`src/rtl/amber128_reset_pkg.sv`:
```
// Shared types and constants for the amber128 reset sequencer.
//   state_e   : sequencer FSM states
//   CAUSE_*   : bit positions within the sticky reset-cause vector
//   CAUSE_W   : width of the reset-cause vector
package amber128_reset_pkg;

  typedef enum logic [1:0] {
    ASSERT,
    RELEASE,
    RUN
  } state_e;

  localparam int unsigned CAUSE_POR = 0;
  localparam int unsigned CAUSE_SW  = 1;
  localparam int unsigned CAUSE_WDT = 2;
  localparam int unsigned CAUSE_PLL = 3;
  localparam int unsigned CAUSE_W   = 4;

endpackage

```
`src/rtl/amber128_reset_seq.sv`:
```
// Central reset generator/sequencer. Merges power-on, software, watchdog and PLL-lock-loss
// reset sources, holds every domain in reset for HOLD_CYCLES quiet cycles, then releases the
// domains one at a time in index order, STEP_CYCLES apart. Records the cause of the last reset.
//
// Ports:
//   clk_i          system clock
//   rst_i          synchronous active-high power-on reset
//   sw_req_i       software reset request (level)
//   wdt_req_i      watchdog reset request (level)
//   pll_locked_i   PLL lock, already synchronous to clk_i
//   cause_clr_i    single-cycle pulse clearing cause_o
//   dom_rst_no     per-domain active-low reset, feeds downstream synchronizers
//   all_released_o high while every domain is out of reset
//   cause_o        sticky cause: [0] POR, [1] SW, [2] WDT, [3] PLL
module amber128_reset_seq
  import amber128_reset_pkg::*;
#(
  parameter int unsigned NUM_DOMAINS = 4,
  parameter int unsigned HOLD_CYCLES = 16,
  parameter int unsigned STEP_CYCLES = 8,
  parameter int unsigned CNT_W       =
    $clog2((HOLD_CYCLES > STEP_CYCLES) ? HOLD_CYCLES : STEP_CYCLES) + 1
) (
  input  logic                   clk_i,
  input  logic                   rst_i,
  input  logic                   sw_req_i,
  input  logic                   wdt_req_i,
  input  logic                   pll_locked_i,
  input  logic                   cause_clr_i,
  output logic [NUM_DOMAINS-1:0] dom_rst_no,
  output logic                   all_released_o,
  output logic [CAUSE_W-1:0]     cause_o
);

  localparam int unsigned CntMax = (HOLD_CYCLES > STEP_CYCLES) ? HOLD_CYCLES : STEP_CYCLES;
  localparam int unsigned IdxW   = (NUM_DOMAINS > 1) ? $clog2(NUM_DOMAINS) : 1;

  if (NUM_DOMAINS < 1) begin : g_chk_dom
    $fatal(1, "amber128_reset_seq: NUM_DOMAINS must be >= 1");
  end
  if (HOLD_CYCLES < 2) begin : g_chk_hold
    $fatal(1, "amber128_reset_seq: HOLD_CYCLES must be >= 2");
  end
  if (STEP_CYCLES < 1) begin : g_chk_step
    $fatal(1, "amber128_reset_seq: STEP_CYCLES must be >= 1");
  end

  state_e                 state_q, state_d;
  logic [CNT_W-1:0]       cnt_q, cnt_d;
  logic [IdxW-1:0]        idx_q, idx_d;
  logic [NUM_DOMAINS-1:0] dom_q, dom_d;
  logic                   all_q, all_d;
  logic [CAUSE_W-1:0]     cause_q, cause_d;
  logic                   req_event;

  assign req_event = sw_req_i | wdt_req_i | ~pll_locked_i;

  always_comb begin
    state_d = state_q;
    cnt_d   = cnt_q;
    idx_d   = idx_q;
    dom_d   = dom_q;
    all_d   = all_q;
    cause_d = cause_q;

    if (req_event) begin
      // Any request restarts the whole sequence and overwrites the cause; it beats a clear.
      state_d              = ASSERT;
      cnt_d                = '0;
      idx_d                = '0;
      dom_d                = '0;
      all_d                = 1'b0;
      cause_d              = '0;
      cause_d[CAUSE_SW]    = sw_req_i;
      cause_d[CAUSE_WDT]   = wdt_req_i;
      cause_d[CAUSE_PLL]   = ~pll_locked_i;
    end else begin
      if (cause_clr_i) begin
        cause_d = '0;
      end
      unique case (state_q)
        ASSERT: begin
          if (cnt_q == CNT_W'(HOLD_CYCLES - 1)) begin
            state_d = RELEASE;
            cnt_d   = '0;
            idx_d   = '0;
            dom_d   = NUM_DOMAINS'(1);
          end else begin
            cnt_d = cnt_q + CNT_W'(1);
          end
        end
        RELEASE: begin
          if (cnt_q == CNT_W'(STEP_CYCLES - 1)) begin
            cnt_d = '0;
            if (idx_q == IdxW'(NUM_DOMAINS - 1)) begin
              state_d = RUN;
              all_d   = 1'b1;
            end else begin
              idx_d = idx_q + IdxW'(1);
              // Released bits always form a thermometer code from bit 0, so extend it by one.
              dom_d = (dom_q << 1) | NUM_DOMAINS'(1);
            end
          end else begin
            cnt_d = cnt_q + CNT_W'(1);
          end
        end
        RUN: begin
        end
        default: begin
          state_d = ASSERT;
          cnt_d   = '0;
          idx_d   = '0;
          dom_d   = '0;
          all_d   = 1'b0;
        end
      endcase
    end
  end

  always_ff @(posedge clk_i) begin
    if (rst_i) begin
      state_q <= ASSERT;
      cnt_q   <= '0;
      idx_q   <= '0;
      dom_q   <= '0;
      all_q   <= 1'b0;
      cause_q <= CAUSE_W'(1) << CAUSE_POR;
    end else begin
      state_q <= state_d;
      cnt_q   <= cnt_d;
      idx_q   <= idx_d;
      dom_q   <= dom_d;
      all_q   <= all_d;
      cause_q <= cause_d;
    end
  end

  assign dom_rst_no     = dom_q;
  assign all_released_o = all_q;
  assign cause_o        = cause_q;

  cnt_bound_a: assert property (@(posedge clk_i) disable iff (rst_i) cnt_q < CNT_W'(CntMax));

endmodule

```
`config.mk`:
```
export PLATFORM = ihp-sg13g2
export DESIGN_NAME = amber128_reset_seq
export DESIGN_NICKNAME = d
export VERILOG_FILES = /design/src/rtl/amber128_reset_pkg.sv /design/src/rtl/amber128_reset_seq.sv
export SDC_FILE = /design/constraint.sdc
export NUM_CORES = 1
export LEC_CHECK = 0
export ABC_AREA = 1
export BUFFER_PORTS_ARGS = -buffer_cell sg13g2_buf_4
export CAP_MARGIN = 25
export CORE_AREA = 25 25 88 91
export DETAILED_ROUTE_END_ITERATION = 10
export DIE_AREA = 0 0 113 116
export MAX_ROUTING_LAYER = Metal4
export PLACE_DENSITY = 0.66
export SLEW_MARGIN = 20
export SYNTH_ARGS = -nofsm -noshare
export SYNTH_HDL_FRONTEND = slang
export SYNTH_SLANG_ARGS = --single-unit
```
`constraint.sdc`:
```
create_clock -name clk_i -period 2.1 [get_ports clk_i]
set_input_delay 0.21 -clock clk_i [delete_from_list [all_inputs] [get_ports clk_i]]
set_output_delay 0.21 -clock clk_i [all_outputs]
set_load 0.005 [all_outputs]
```
# Word level (Yosys, flattened, before mapping)
# Index checks and enable logic that the tools add are counted.
totals:
  regBits: 18
  in_bits: 6
  out_inout_bits: 9
  elab_cells: 49
op_classes:
  addsub: 2
  eq_ne: 9
  muxes: 20
  n_bitwise: 5
  n_reduce_logical: 7
op_table:
  columns: ["op", "n"]
  rows:
  - ["$mux W4", 5]
  - ["$pmux W5 S3", 1]
  - ["$mux W2", 6]
  - ["$pmux W2 S3", 2]
  - ["$pmux W4 S3", 1]
  - ["$mux W5", 2]
  - ["$ne A2 B2 Y1 const B", 4]
  - ["$reduce_and A4 Y1", 2]
  - ["$add A5 B1 Y5 const B", 1]
  - ["$eq A5 B3 Y1 const B", 1]
  - ["$eq A5 B4 Y1 const B", 1]
  - ["$eq A2 B2 Y1 const B", 2]
  - ["$reduce_or A2 Y1", 2]
  - ["$not A1 Y1", 3]
  - ["$reduce_and A3 Y1", 1]
  - ["$add A2 B1 Y2 const B", 1]
  - ["$eq A2 B1 Y1 const B", 1]
  - ["$logic_not A2 Y1", 1]
  - ["$mux W1", 2]
  - ["$or A1 B1 Y1", 2]
  - ["$pmux W1 S2", 1]
  - ["$reduce_bool A2 Y1", 1]

# Depth between registers and ports, before layout
# Gate-level depths: netlist of run 1.
depth:
  ltp_word: 4
  ltp_mapped: 8
  depth_no_buf: 8

# Least setup slack after synthesis of run 1
# OpenSTA, ideal clock, no wires.
synth_timing:
  path_type: "reg2reg"
  startpoint: "register cnt_q[0]"
  endpoint: "register idx_q[0]"
  arrival_time_ps: 780
  path_slack_ps: 1200
  path_stages_with_launch: 8
  synth_period_minus_slack_ps: 900
  path_cell_list: "dfrbpq_1 > nand2_2 > nor2b_2 > nand2_2 > a21oi_2 > nand3_1 > nor2_1 > nor2_1"
synth_via:
  elab_chain_cells: 3
  word_cells_on_any_way: 5
  cone_classes: "eq/ne: 4; reduce/logical: 1"
synth_rtl:
  columns: ["item", "line_no", "rtl"]
  rows:
  - ["start: declaration", "amber128_reset_seq.sv:49", "logic [CNT_W-1:0] cnt_q, cnt_d;"]
  - ["start signal: assignment", "amber128_reset_seq.sv:130", "cnt_q <= cnt_d;"]
  - ["$eq A5 B3 Y1 / $eq A5 B4 Y1 (equally long branches)", "amber128_reset_seq.sv:93, amber128_reset_seq.sv:83", null]
  - ["$ne A2 B2 Y1 (no line)", null, null]
  - ["$reduce_and A4 Y1 (no line) (*)", null, null]
  - ["end signal: assignment", "amber128_reset_seq.sv:131", "idx_q <= idx_d;"]
  - ["end: declaration", "amber128_reset_seq.sv:50", "logic [IdxW-1:0] idx_q, idx_d;"]
# Every way passes the cells marked *; elsewhere a longest branch is shown, timed or not.
# A chain may end at the register's enable or synchronous reset.

# Final worst setup path of run 1
# Same ends and word-level chain as after synthesis.

==> results.py, run 1 <==
metrics = {
    "hold_path": {
        "min_delay_path_depth": 2,
        "min_path_type": "in2reg",
        "hold_end": "cause_o[3]",
        "min_from": "rst_i",
    },
    "floorplanning": {
        "die_h_um": 116,
        "core_area_um2": 4010,
        "tapcell.inserted": 0,
        "ioPinCount": 15,
        "die_w_um": 113,
        "std_cell_rows": 17,
        "dieArea_um2": 13110,
        "start_util": 0.3910,
    },
    "critical_path": {
        "crit_family": "simple AND/OR/NAND/NOR gates",
        "path_max_fanout": 5,
        "reg2reg_setup_slack_ns": 1.06,
        "path_class": "reg2reg",
        "r2r-start": "cnt_q[0]",
        "critPathBufInv": 0,
        "slowest_delay_ns": 0.22,
        "cp-start-kind": "flop",
        "crit_path_end_kind": "flop",
        "slowest_stage": "dfrbpq_1",
        "cp.arrival_ns": 1.12,
        "cp_cell_sequence": "nand2_2, nor2b_2, nand3_1, nand2_1, nand3_1, nor2_1, nor2_1",
        "worst_ep_required_time_ns": 2.18,
        "timing.rr.end": "idx_q[0]",
        "ff2ff_path_depth": 7,
    },
    "finish": {
        "antenna_cells": 0,
        "final_nets": 145,
        "syn2layout_area_growth_pct": 24.42,
        "final_area_um2": 1950,
        "utilization": 0.4864,
        "drive_above_1_share": 0.1871,
    },
    "route": {
        "vias_per_cell": 5.194,
        "wl_um": 2606,
        "drtIter0Drc": 66,
        "ant_nets": 0,
        "drc": 0,
        "vias": 722,
        "wl_per_cell_um": 18.75,
        "dr.pass1.iters": 4,
    },
    "run_status": {
        "run_status": "completed",
    },
    "global_route": {
        "gr-total-overflow": 0,
        "antenna_found_initial": 0,
        "gr-usage-all-layers": 0.04276,
        "grt_pass1_wl_um": 4248,
        "grt_start_max_net_pins": 9,
        "grt_pass1_vias": 728,
    },
    "pwr": {
        "power_density_nw_per_um2": 313.5,
        "vdd_drop_max_uv": 1838,
        "p_leak_uw": 0.1350,
    },
    "placed_design": {
        "post-place-ws_ns": 0.9538,
        "dpl.hpwl_um": 2112,
        "portBuffers": 14,
        "placed_area_um2": 1894,
        "gp_congestion": 0.5971,
    },
    "logic_synthesis": {
        "synth-seq-area-share": 0.5625,
        "synth.avg_cell_area_um2": 15.52,
        "synthDistinctLibCells": 18,
        "synth_cells": 101,
        "ys_warn_count": 1,
        "synth-seq-cells": 18,
        "synth_area_um2": 1568,
    },
    "clock_tree": {
        "cts_max_level": 2,
        "ctsHoldBuffers": 0,
        "cts_tree": "done",
        "ctsRootBufferMaster": "buf_2",
        "cts_buffers": 5,
        "cts_sinks": 18,
        "postCtsResizedCells": 0,
        "path_clk_slew_ns": 0.06,
        "cts_buffer_depth": 2,
        "clock_latency_ns": 0.19,
        "cts_setup_buffers": 0,
    },
    "sta": {
        "finalSetupTns_ns": 0,
        "finalCriticalPeriod_ns": 1.038,
        "holdWs_ns": 0.1570,
        "clock_skew_ns": 0.005285,
        "setup_slack_ns": 1.062,
        "relSlewSlack": 0.8635,
        "rsz0062_at_grt": "false",
        "drv_fanout": 0,
        "fin_crit_sh": 0.4944,
        "hold_viol": 0,
        "finalSetupViolations": 0,
        "fmax_mhz": 963.2,
        "worst_slew_pin_slew_ns": 0.3423,
        "slew_violations": 0,
    },
    "job": {
        "cap_violations": 0,
    },
}
## cell usage after synthesis
cell       n  area (um^2)
a21o_1     1        12.70
a21oi_1   11        99.79
a21oi_2    1        14.52
and2_1     2        18.14
buf_1      1        7.258
dfrbpq_1  18        881.8
inv_1     10        54.43
inv_2      1        7.258
nand2_1   14        101.6
nand2_2    2        21.77
nand3_1   14        127.0
nor2_1    14        101.6
nor2_2     2        21.77
nor2b_2    1        12.70
nor3_1     1        9.072
nor4_1     3        32.66
o21ai_1    4        36.29
tiehi      1        7.258
## placed cells by master (no fill, tap or decap)
master and n:
a21o_1 1, a21oi_1 11, a21oi_2 1, and2_1 2, buf_1 1, buf_2 5
buf_4 14, dfrbpq_1 18, inv_1 12, inv_2 1, nand2_1 14, nand2_2 2
nand3_1 14, nor2_1 14, nor2_2 2, nor2b_2 1, nor3_1 1, nor4_1 3
o21ai_1 4, tiehi 18
## through the flow
stage / total power (uW) / std cells
after floorplan: 480.8 / 118
after CTS: 616.0 / 139
after detailed placement: 493.9 / 132
after global placement: 493.4 / 132
after global routing: 629.4 / 139
final: 611.5 / 139
## where the power goes
part | switching (uW) | internal [uW]
Combinational | 10.2 | 9.89
Clock | 74.7 | 50.1
Sequential | 1.71 | 465
## final cells by class
cell class                      instances  area (um^2)
Tie cell                               18        130.6
Sequential cell                        18        881.8
Clock buffer                            5        45.36
Inverter                               11        61.69
Clock inverter                          2        10.89
Multi-Input combinational cell         70        609.6
Fill cell                             247         2059
Timing Repair Buffer                   15        210.5
## worst register-to-register path: stages (launching register included)
cell and delay [ns]:
dfrbpq_1 0.22, nand2_2 0.07, nor2b_2 0.11, nand3_1 0.09, nand2_1 0.10, nand3_1 0.20
nor2_1 0.09, nor2_1 0.05
## layer usage
layer	wire length [um]	part of all wire	up-vias	GRT usage
Metal2	1431	0.55	306	0.07806
Metal1	-	-	408	-
Metal3	1127	0.43	8	0.04871
Metal4	47	0.018	0	0
Metal5	0	0	-	-
## worst max path at each step
stage	cells past startpoint	endpoint	start	slack, ns
floorplan	7	idx_q[0]	cnt_q[0]	1.20
global placement	6	cnt_q[3]	pll_locked_i	1.00
detailed placement	6	cnt_q[3]	pll_locked_i	0.95
CTS	7	dom_rst_no[2]	cnt_q[0]	1.05
global route	7	idx_q[0]	cnt_q[0]	0.91
finish	7	idx_q[0]	cnt_q[0]	1.06
## logic make-up (layout without fill, tap and decap cells)
family | count (synthesis) | count (layout) | share of synthesized area
AO/OA/AOI/OAI | 17 | 17 | 0.1042
other | 1 | 18 | 0.004630
flip-flops | 18 | 18 | 0.5625
AND/OR/NAND/NOR | 53 | 53 | 0.2847
buffers and inverters | 12 | 33 | 0.04398
## flip-flops by register name (all words and copies together), names as in the netlist
register and count:
dom_rst_no 4, all_released_o 1, idx_q 2, state_q 2, cnt_q 5, cause_o 4
Note: power is estimated with default switching activity, not from simulation.
==> inputs of run 2 (changes only) <==
==> constraint.sdc (replaced) <==
create_clock -name clk_i -period 1 [get_ports clk_i]
set_input_delay 0.1 -clock clk_i [delete_from_list [all_inputs] [get_ports clk_i]]
set_output_delay 0.1 -clock clk_i [all_outputs]
set_load 0.005 [all_outputs]
==> run 2 against run 1 <==
- sequential share of layout area down 2.5 points
- die area unchanged
- via count up 8.0%
- fmax up 6.2%
- worst setup slack worse by 1.0 ns
- utilization up 3.1 points
- critical path depth up 1
- cell area up 6.4%
- combinational power up 120%
- clock-buffer cell count unchanged
- first-iteration DRC count down 58%
- largest cell class unchanged
==> results.py, run 2 (synthesized netlist as in run 1, its figures left out) <==
metrics = {
    "placed_design": {
        "gp_congestion": 0.6195,
        "portBuffers": 14,
        "dpl.hpwl_um": 2182,
        "post-place-ws_ns": -0.01559,
    },
    "floorplanning": {
        "die_w_um": 113,
        "die_h_um": 116,
        "std_cell_rows": 17,
        "start_util": 0.3910,
        "core_area_um2": 4010,
        "dieArea_um2": 13110,
        "ioPinCount": 15,
        "tapcell.inserted": 0,
    },
    "critical_path": {
        "path_max_fanout": 4,
        "r2r-start": "cnt_q[0]",
        "slowest_delay_ns": 0.21,
        "cp-start-kind": "flop",
        "timing.rr.end": "state_q[1]",
        "worst_ep_required_time_ns": 1.07,
        "ff2ff_path_depth": 8,
        "slowest_stage": "dfrbpq_2",
        "crit_path_end_kind": "flop",
        "path_class": "reg2reg",
        "cp.arrival_ns": 1.05,
        "critPathCapture": "state_q[1]",
        "startpoint": "cnt_q[0]",
        "reg2reg_setup_slack_ns": 0.02,
        "cp_cell_sequence": "nand2_2, nor2b_2, nand2_2, nand2_1, nand3_1, inv_1, nand2_1, a21oi_1",
    },
    "finish": {
        "final_nets": 159,
        "utilization": 0.5176,
        "layout_common_cells": "tiehi (18), dfrbpq_1 (15), buf_4 (15)",
        "largest_register": "cnt_q",
        "mostFrequentLayoutCell": "tiehi",
        "largest_reg_flops": 5,
        "antenna_cells": 0,
        "drive_above_1_share": 0.2157,
        "syn2layout_area_growth_pct": 32.41,
        "fillers": 236,
    },
    "global_route": {
        "grtUsagemetal2": 0.08755,
        "antenna_found_initial": 0,
        "grt_pass1_wl_um": 4680,
        "use_metal4": 0,
        "top_usage_layer": "Metal2",
        "gr-usage-all-layers": 0.04633,
        "gr-total-overflow": 0,
        "use_metal3": 0.05039,
        "grt_start_max_net_pins": 9,
        "grt_pass1_vias": 769,
    },
    "sta": {
        "worst_slew_pin_slew_ns": 0.3798,
        "setup_slack_ns": 0.02198,
        "clock_skew_ns": 0.006202,
        "rsz0062_at_grt": "true",
        "fin_crit_sh": 0.9780,
        "hold_viol": 0,
        "fmax_mhz": 1022,
        "relSlewSlack": 0.8485,
        "finalSetupViolations": 0,
        "slew_violations": 0,
        "finalCriticalPeriod_ns": 0.9780,
        "drv_fanout": 0,
    },
    "hold_path": {
        "min_path_type": "in2reg",
    },
    "route": {
        "drc": 0,
        "vias_per_cell": 5.098,
        "drtIter0Drc": 28,
        "dr.pass1.iters": 4,
        "vias": 780,
        "wl_per_cell_um": 18.90,
        "wl_um": 2891,
        "ant_nets": 0,
    },
    "run_status": {
        "run_status": "completed",
    },
    "clock_tree": {
        "clock_latency_ns": 0.20,
        "cts_buffers": 5,
        "cts_buffer_depth": 2,
        "ctsRootBufferMaster": "buf_2",
        "path_clk_slew_ns": 0.05,
        "cts_sinks": 18,
        "cts_tree": "done",
        "cts_max_level": 2,
    },
    "pwr": {
        "power_density_nw_per_um2": 621.8,
        "vdd_drop_max_uv": 5318,
        "p_leak_uw": 0.1289,
    },
    "job": {
        "cap_violations": 0,
    },
}
-- run 2: cell types whose count changed in the layout (fill, tap and decap cells not counted) --
cell      previous run  this run
dfrbpq_1            18        15
buf_1                1        13
dfrbpq_2             0         3
buf_4               14        15
a21oi_2              1         2
a21oi_1             11        10
nand2_1             14        13
nand2_2              2         3
buf_2                5         6
-- run 2: power by group --
part / switching (uW) / internal [uW] / total [uW]
combinational: 22.0 / 21.4 / 43.4
sequential: 3.79 / 977 / 981
clock: 161 / 105 / 267
-- run 2: cell type report --
cell class	instances	area, um^2	share of cell area
clock inverters	2	10.89	0.005245
repair buffers	29	321.1	0.1547
flip-flops and latches	18	887.2	0.4274
tie cells	18	130.6	0.06294
multi-input cells	70	618.7	0.2981
inverters	11	61.69	0.02972
clock buffers	5	45.36	0.02185
-- run 2: timing repair --
action,4_1_cts,5_1_grt
pin swaps,1,4
resized for setup,0,6
endpoints found under the setup margin,5,9
setup buffers,1,8
hold endpoints to repair,0,0
hold buffers,0,0
-- run 2: worst min-delay path by stage --
stage	from	end	cells after the start
final	rst_i	cause_o[3]	2
after global placement	rst_i	cause_o[3]	2
after floorplan	rst_i	cause_o[3]	1
after global routing	rst_i	cause_o[3]	2
after CTS	rst_i	cause_o[3]	2
after detailed placement	rst_i	cause_o[3]	2
-- run 2: through the flow --
step | total power (uW) | cell area (um^2) | hold slack [ns] | std cells | setup TNS, ns
floorplan | 1010 | 1691 | 0.1527 | 118 | 0
global route | 1340 | 2076 | 0.01800 | 153 | -0.1386
finish | 1291 | 2076 | 0.04033 | 153 | 0
global placement | 1036 | 1931 | 0.2476 | 137 | 0
detailed placement | 1038 | 1931 | 0.2482 | 137 | -0.03089
CTS | 1300 | 2001 | 0.03533 | 145 | 0
-- run 2: per-layer routing --
layer	vias up	share of wire	routed length (um)
Metal1	432	-	-
Metal2	326	0.57	1647
Metal3	22	0.41	1177
Metal4	0	0.022	65
Metal5	-	0	0
-- run 2: critical path: cells and delay by family, from the launching register on --
family / cells / cell delay [ns]
AND/OR/NAND/NOR: 6 / 0.48
flip-flops: 1 / 0.21
buffers and inverters: 1 / 0.09
AO/OA/AOI/OAI: 1 / 0.07
==> inputs of run 3 (changes only) <==
--- a/config.mk
+++ b/config.mk
@@ -6,8 +6,9 @@
 export NUM_CORES = 1
 export LEC_CHECK = 0
 export ABC_AREA = 1
+export ABC_CLOCK_PERIOD_IN_PS = 910
 export BUFFER_PORTS_ARGS = -buffer_cell sg13g2_buf_4
-export CAP_MARGIN = 25
+export CAP_MARGIN = 20
 export CORE_AREA = 25 25 88 91
 export DETAILED_ROUTE_END_ITERATION = 10
 export DIE_AREA = 0 0 113 116
==> constraint.sdc (replaced) <==
create_clock -name clk_i -period 0.91 [get_ports clk_i]
set_input_delay 0.091 -clock clk_i [delete_from_list [all_inputs] [get_ports clk_i]]
set_output_delay 0.091 -clock clk_i [all_outputs]
set_load 0.005 [all_outputs]
==> run 3 against run 2 <==
- register-to-register slack lost 0.02 ns
- first-iteration DRC count grew 29%
- total power grew 10%
- clock skew grew 0.0037 ns
- sequential share of layout area shrank 1.3 points
- clock-buffer cell count is the same
- combinational power grew 14%
- utilization grew 1.8 points
- clock power grew 9.7%
- cell count grew 5.2%
==> results.py, run 3 (synthesized netlist as in run 1, its figures left out) <==
metrics = {
    "run_status": {
        "run_status": "completed",
    },
    "route": {
        "vias_per_cell": 4.994,
        "ant_nets": 0,
        "drtIter0Drc": 36,
        "drc": 0,
        "wl_um": 3045,
        "vias": 804,
        "wl_per_cell_um": 18.91,
        "dr.pass1.iters": 3,
    },
    "placed_design": {
        "gp_congestion": 0.6217,
        "dpl.hpwl_um": 2420,
        "portBuffers": 14,
        "dp.cells": 145,
    },
    "critical_path": {
        "ff2ff_path_depth": 8,
        "crit_path_end_kind": "flop",
        "critPathCapture": "state_q[1]",
        "slowest_stage": "dfrbpq_2",
        "reg2reg_setup_slack_ns": 0.005,
        "cp.arrival_ns": 0.98,
        "cpMostUsedCell": "nand2_2",
        "startpoint": "cnt_q[0]",
        "path_class": "reg2reg",
        "path_max_fanout": 4,
        "r2r-start": "cnt_q[0]",
        "cp-start-kind": "flop",
        "cp_cell_sequence": "nand2_2, nor2b_2, nand2_2, nand2_1, nand3_1, inv_1, nand2_2, a21oi_1",
        "worst_ep_required_time_ns": 0.98,
        "timing.rr.end": "state_q[1]",
        "slowest_delay_ns": 0.20,
    },
    "clock_tree": {
        "cts_buffers": 5,
        "cts_buffer_depth": 2,
        "clock_latency_ns": 0.19,
        "path_clk_slew_ns": 0.06,
        "cts_sinks": 18,
        "ctsHoldBuffers": 0,
        "cts_tree": "done",
        "ctsRootBufferMaster": "buf_2",
        "cts_max_level": 2,
    },
    "job": {
        "cap_violations": 0,
    },
    "sta": {
        "rsz0062_at_grt": "true",
        "relSlewSlack": 0.8649,
        "fmax_mhz": 1105,
        "holdWs_ns": 0.03555,
        "slew_violations": 0,
        "worst_slew_pin_slew_ns": 0.3388,
        "finalSetupViolations": 0,
        "clock_skew_ns": 0.009907,
        "finalCriticalPeriod_ns": 0.9048,
        "drv_fanout": 0,
        "hold_viol": 0,
        "fin_crit_sh": 0.9943,
    },
    "pwr": {
        "power_density_nw_per_um2": 661.3,
        "p_clk_frac": 0.207,
        "vdd_drop_max_uv": 6036,
        "switchingPower_uw": 206.2,
        "cellInternalPower_uw": 1213,
        "power.share.sequential": 0.759,
        "p_leak_uw": 0.1254,
        "switching_share": 0.1453,
        "combPwrFrac": 0.035,
    },
    "global_route": {
        "gr-usage-all-layers": 0.04741,
        "antenna_found_initial": 0,
        "grt_start_max_net_pins": 9,
        "gr-total-overflow": 0,
        "grt_pass1_wl_um": 4730,
        "grt_pass1_vias": 782,
    },
    "floorplanning": {
        "core_area_um2": 4010,
        "die_h_um": 116,
        "die_w_um": 113,
        "start_util": 0.3910,
        "dieArea_um2": 13110,
        "std_cell_rows": 17,
        "tapcell.inserted": 0,
        "ioPinCount": 15,
    },
    "hold_path": {
        "min_path_type": "in2reg",
    },
    "finish": {
        "fillers": 231,
        "utilization": 0.5353,
        "largest_reg_flops": 5,
        "syn2layout_area_growth_pct": 36.92,
        "largest_register": "cnt_q",
        "layout.cells.non_filler": 161,
        "layout_common_cells": "buf_1 (19), tiehi (18), buf_4 (15)",
        "antenna_cells": 0,
        "mostFrequentLayoutCell": "buf_1",
        "drive_above_1_share": 0.2360,
        "final_nets": 167,
    },
}
==> run 3: changes by cell type in the layout (fill, tap and decap cells not counted) <==
cell / change
dfrbpq_1: -1
nor2_1: -2
dfrbpq_2: +1
buf_2: +2
buf_1: +6
nor2_2: +2
==> run 3: power by group through the flow <==
stage	Sequential, uW	Combinational [uW]	Clock, uW
floorplan	1090	16.5	0
global placement	1090	46.8	0
detailed placement	1090	48.4	0
CTS	1070	48.4	308
global route	1070	55.0	345
finish	1080	49.6	293
==> run 3: repair_timing <==
item,CTS,global route
gates cloned,0,0
pin swaps,0,4
gates resized for setup,2,8
endpoints found under the hold margin,0,0
setup buffers,5,5
setup endpoints to repair,7,11
==> run 3: per-stage QoR <==
step	cell area [um^2]	worst slack, ns	total power [uW]	TNS, ns
floorplan	1691	0.01036	1110	0
global placement	1990	-0.003162	1140	-0.005975
detailed placement	1990	-0.06925	1142	-0.3058
CTS	2096	0.0001231	1432	0
global route	2146	-0.09322	1474	-0.5692
finish	2146	0.005185	1420	0
==> run 3: cell type report <==
cell class,count,area [um^2],area share
tie,18,130.6,0.06086
multi-input combinational,70,626.0,0.2916
inverter,11,61.69,0.02874
clock inverter,2,10.89,0.005072
timing repair buffer,37,382.8,0.1784
clock buffer,5,45.36,0.02113
sequential,18,889.1,0.4142
==> run 3: how the worst min path moves through the flow <==
stage / end / slack [ns] / cells after the start / from
after floorplan: cause_o[3] / 0.14 / 1 / rst_i
after global placement: cause_o[2] / 0.24 / 2 / rst_i
after detailed placement: cause_o[3] / 0.24 / 2 / rst_i
after CTS: cause_o[3] / 0.03 / 2 / rst_i
after global routing: cause_o[3] / 0.006 / 2 / rst_i
final: cause_o[3] / 0.04 / 2 / rst_i
==> run 3: critical path, delay by kind of cell (launching register included) <==
kind	cells	cell delay, ns
flip-flops	1	0.20
AND/OR/NAND/NOR	6	0.45
buffers and inverters	1	0.09
AO/OA/AOI/OAI	1	0.07
==> run 3: routing by layer <==
| metal | GRT usage | vias up | wire (um) |
|---|---|---|---|
| Metal1 | - | 450 | - |
| Metal2 | 0.09072 | 340 | 1753 |
| Metal3 | 0.05067 | 14 | 1217 |
| Metal4 | 0 | 0 | 74 |
| Metal5 | - | - | 0 |
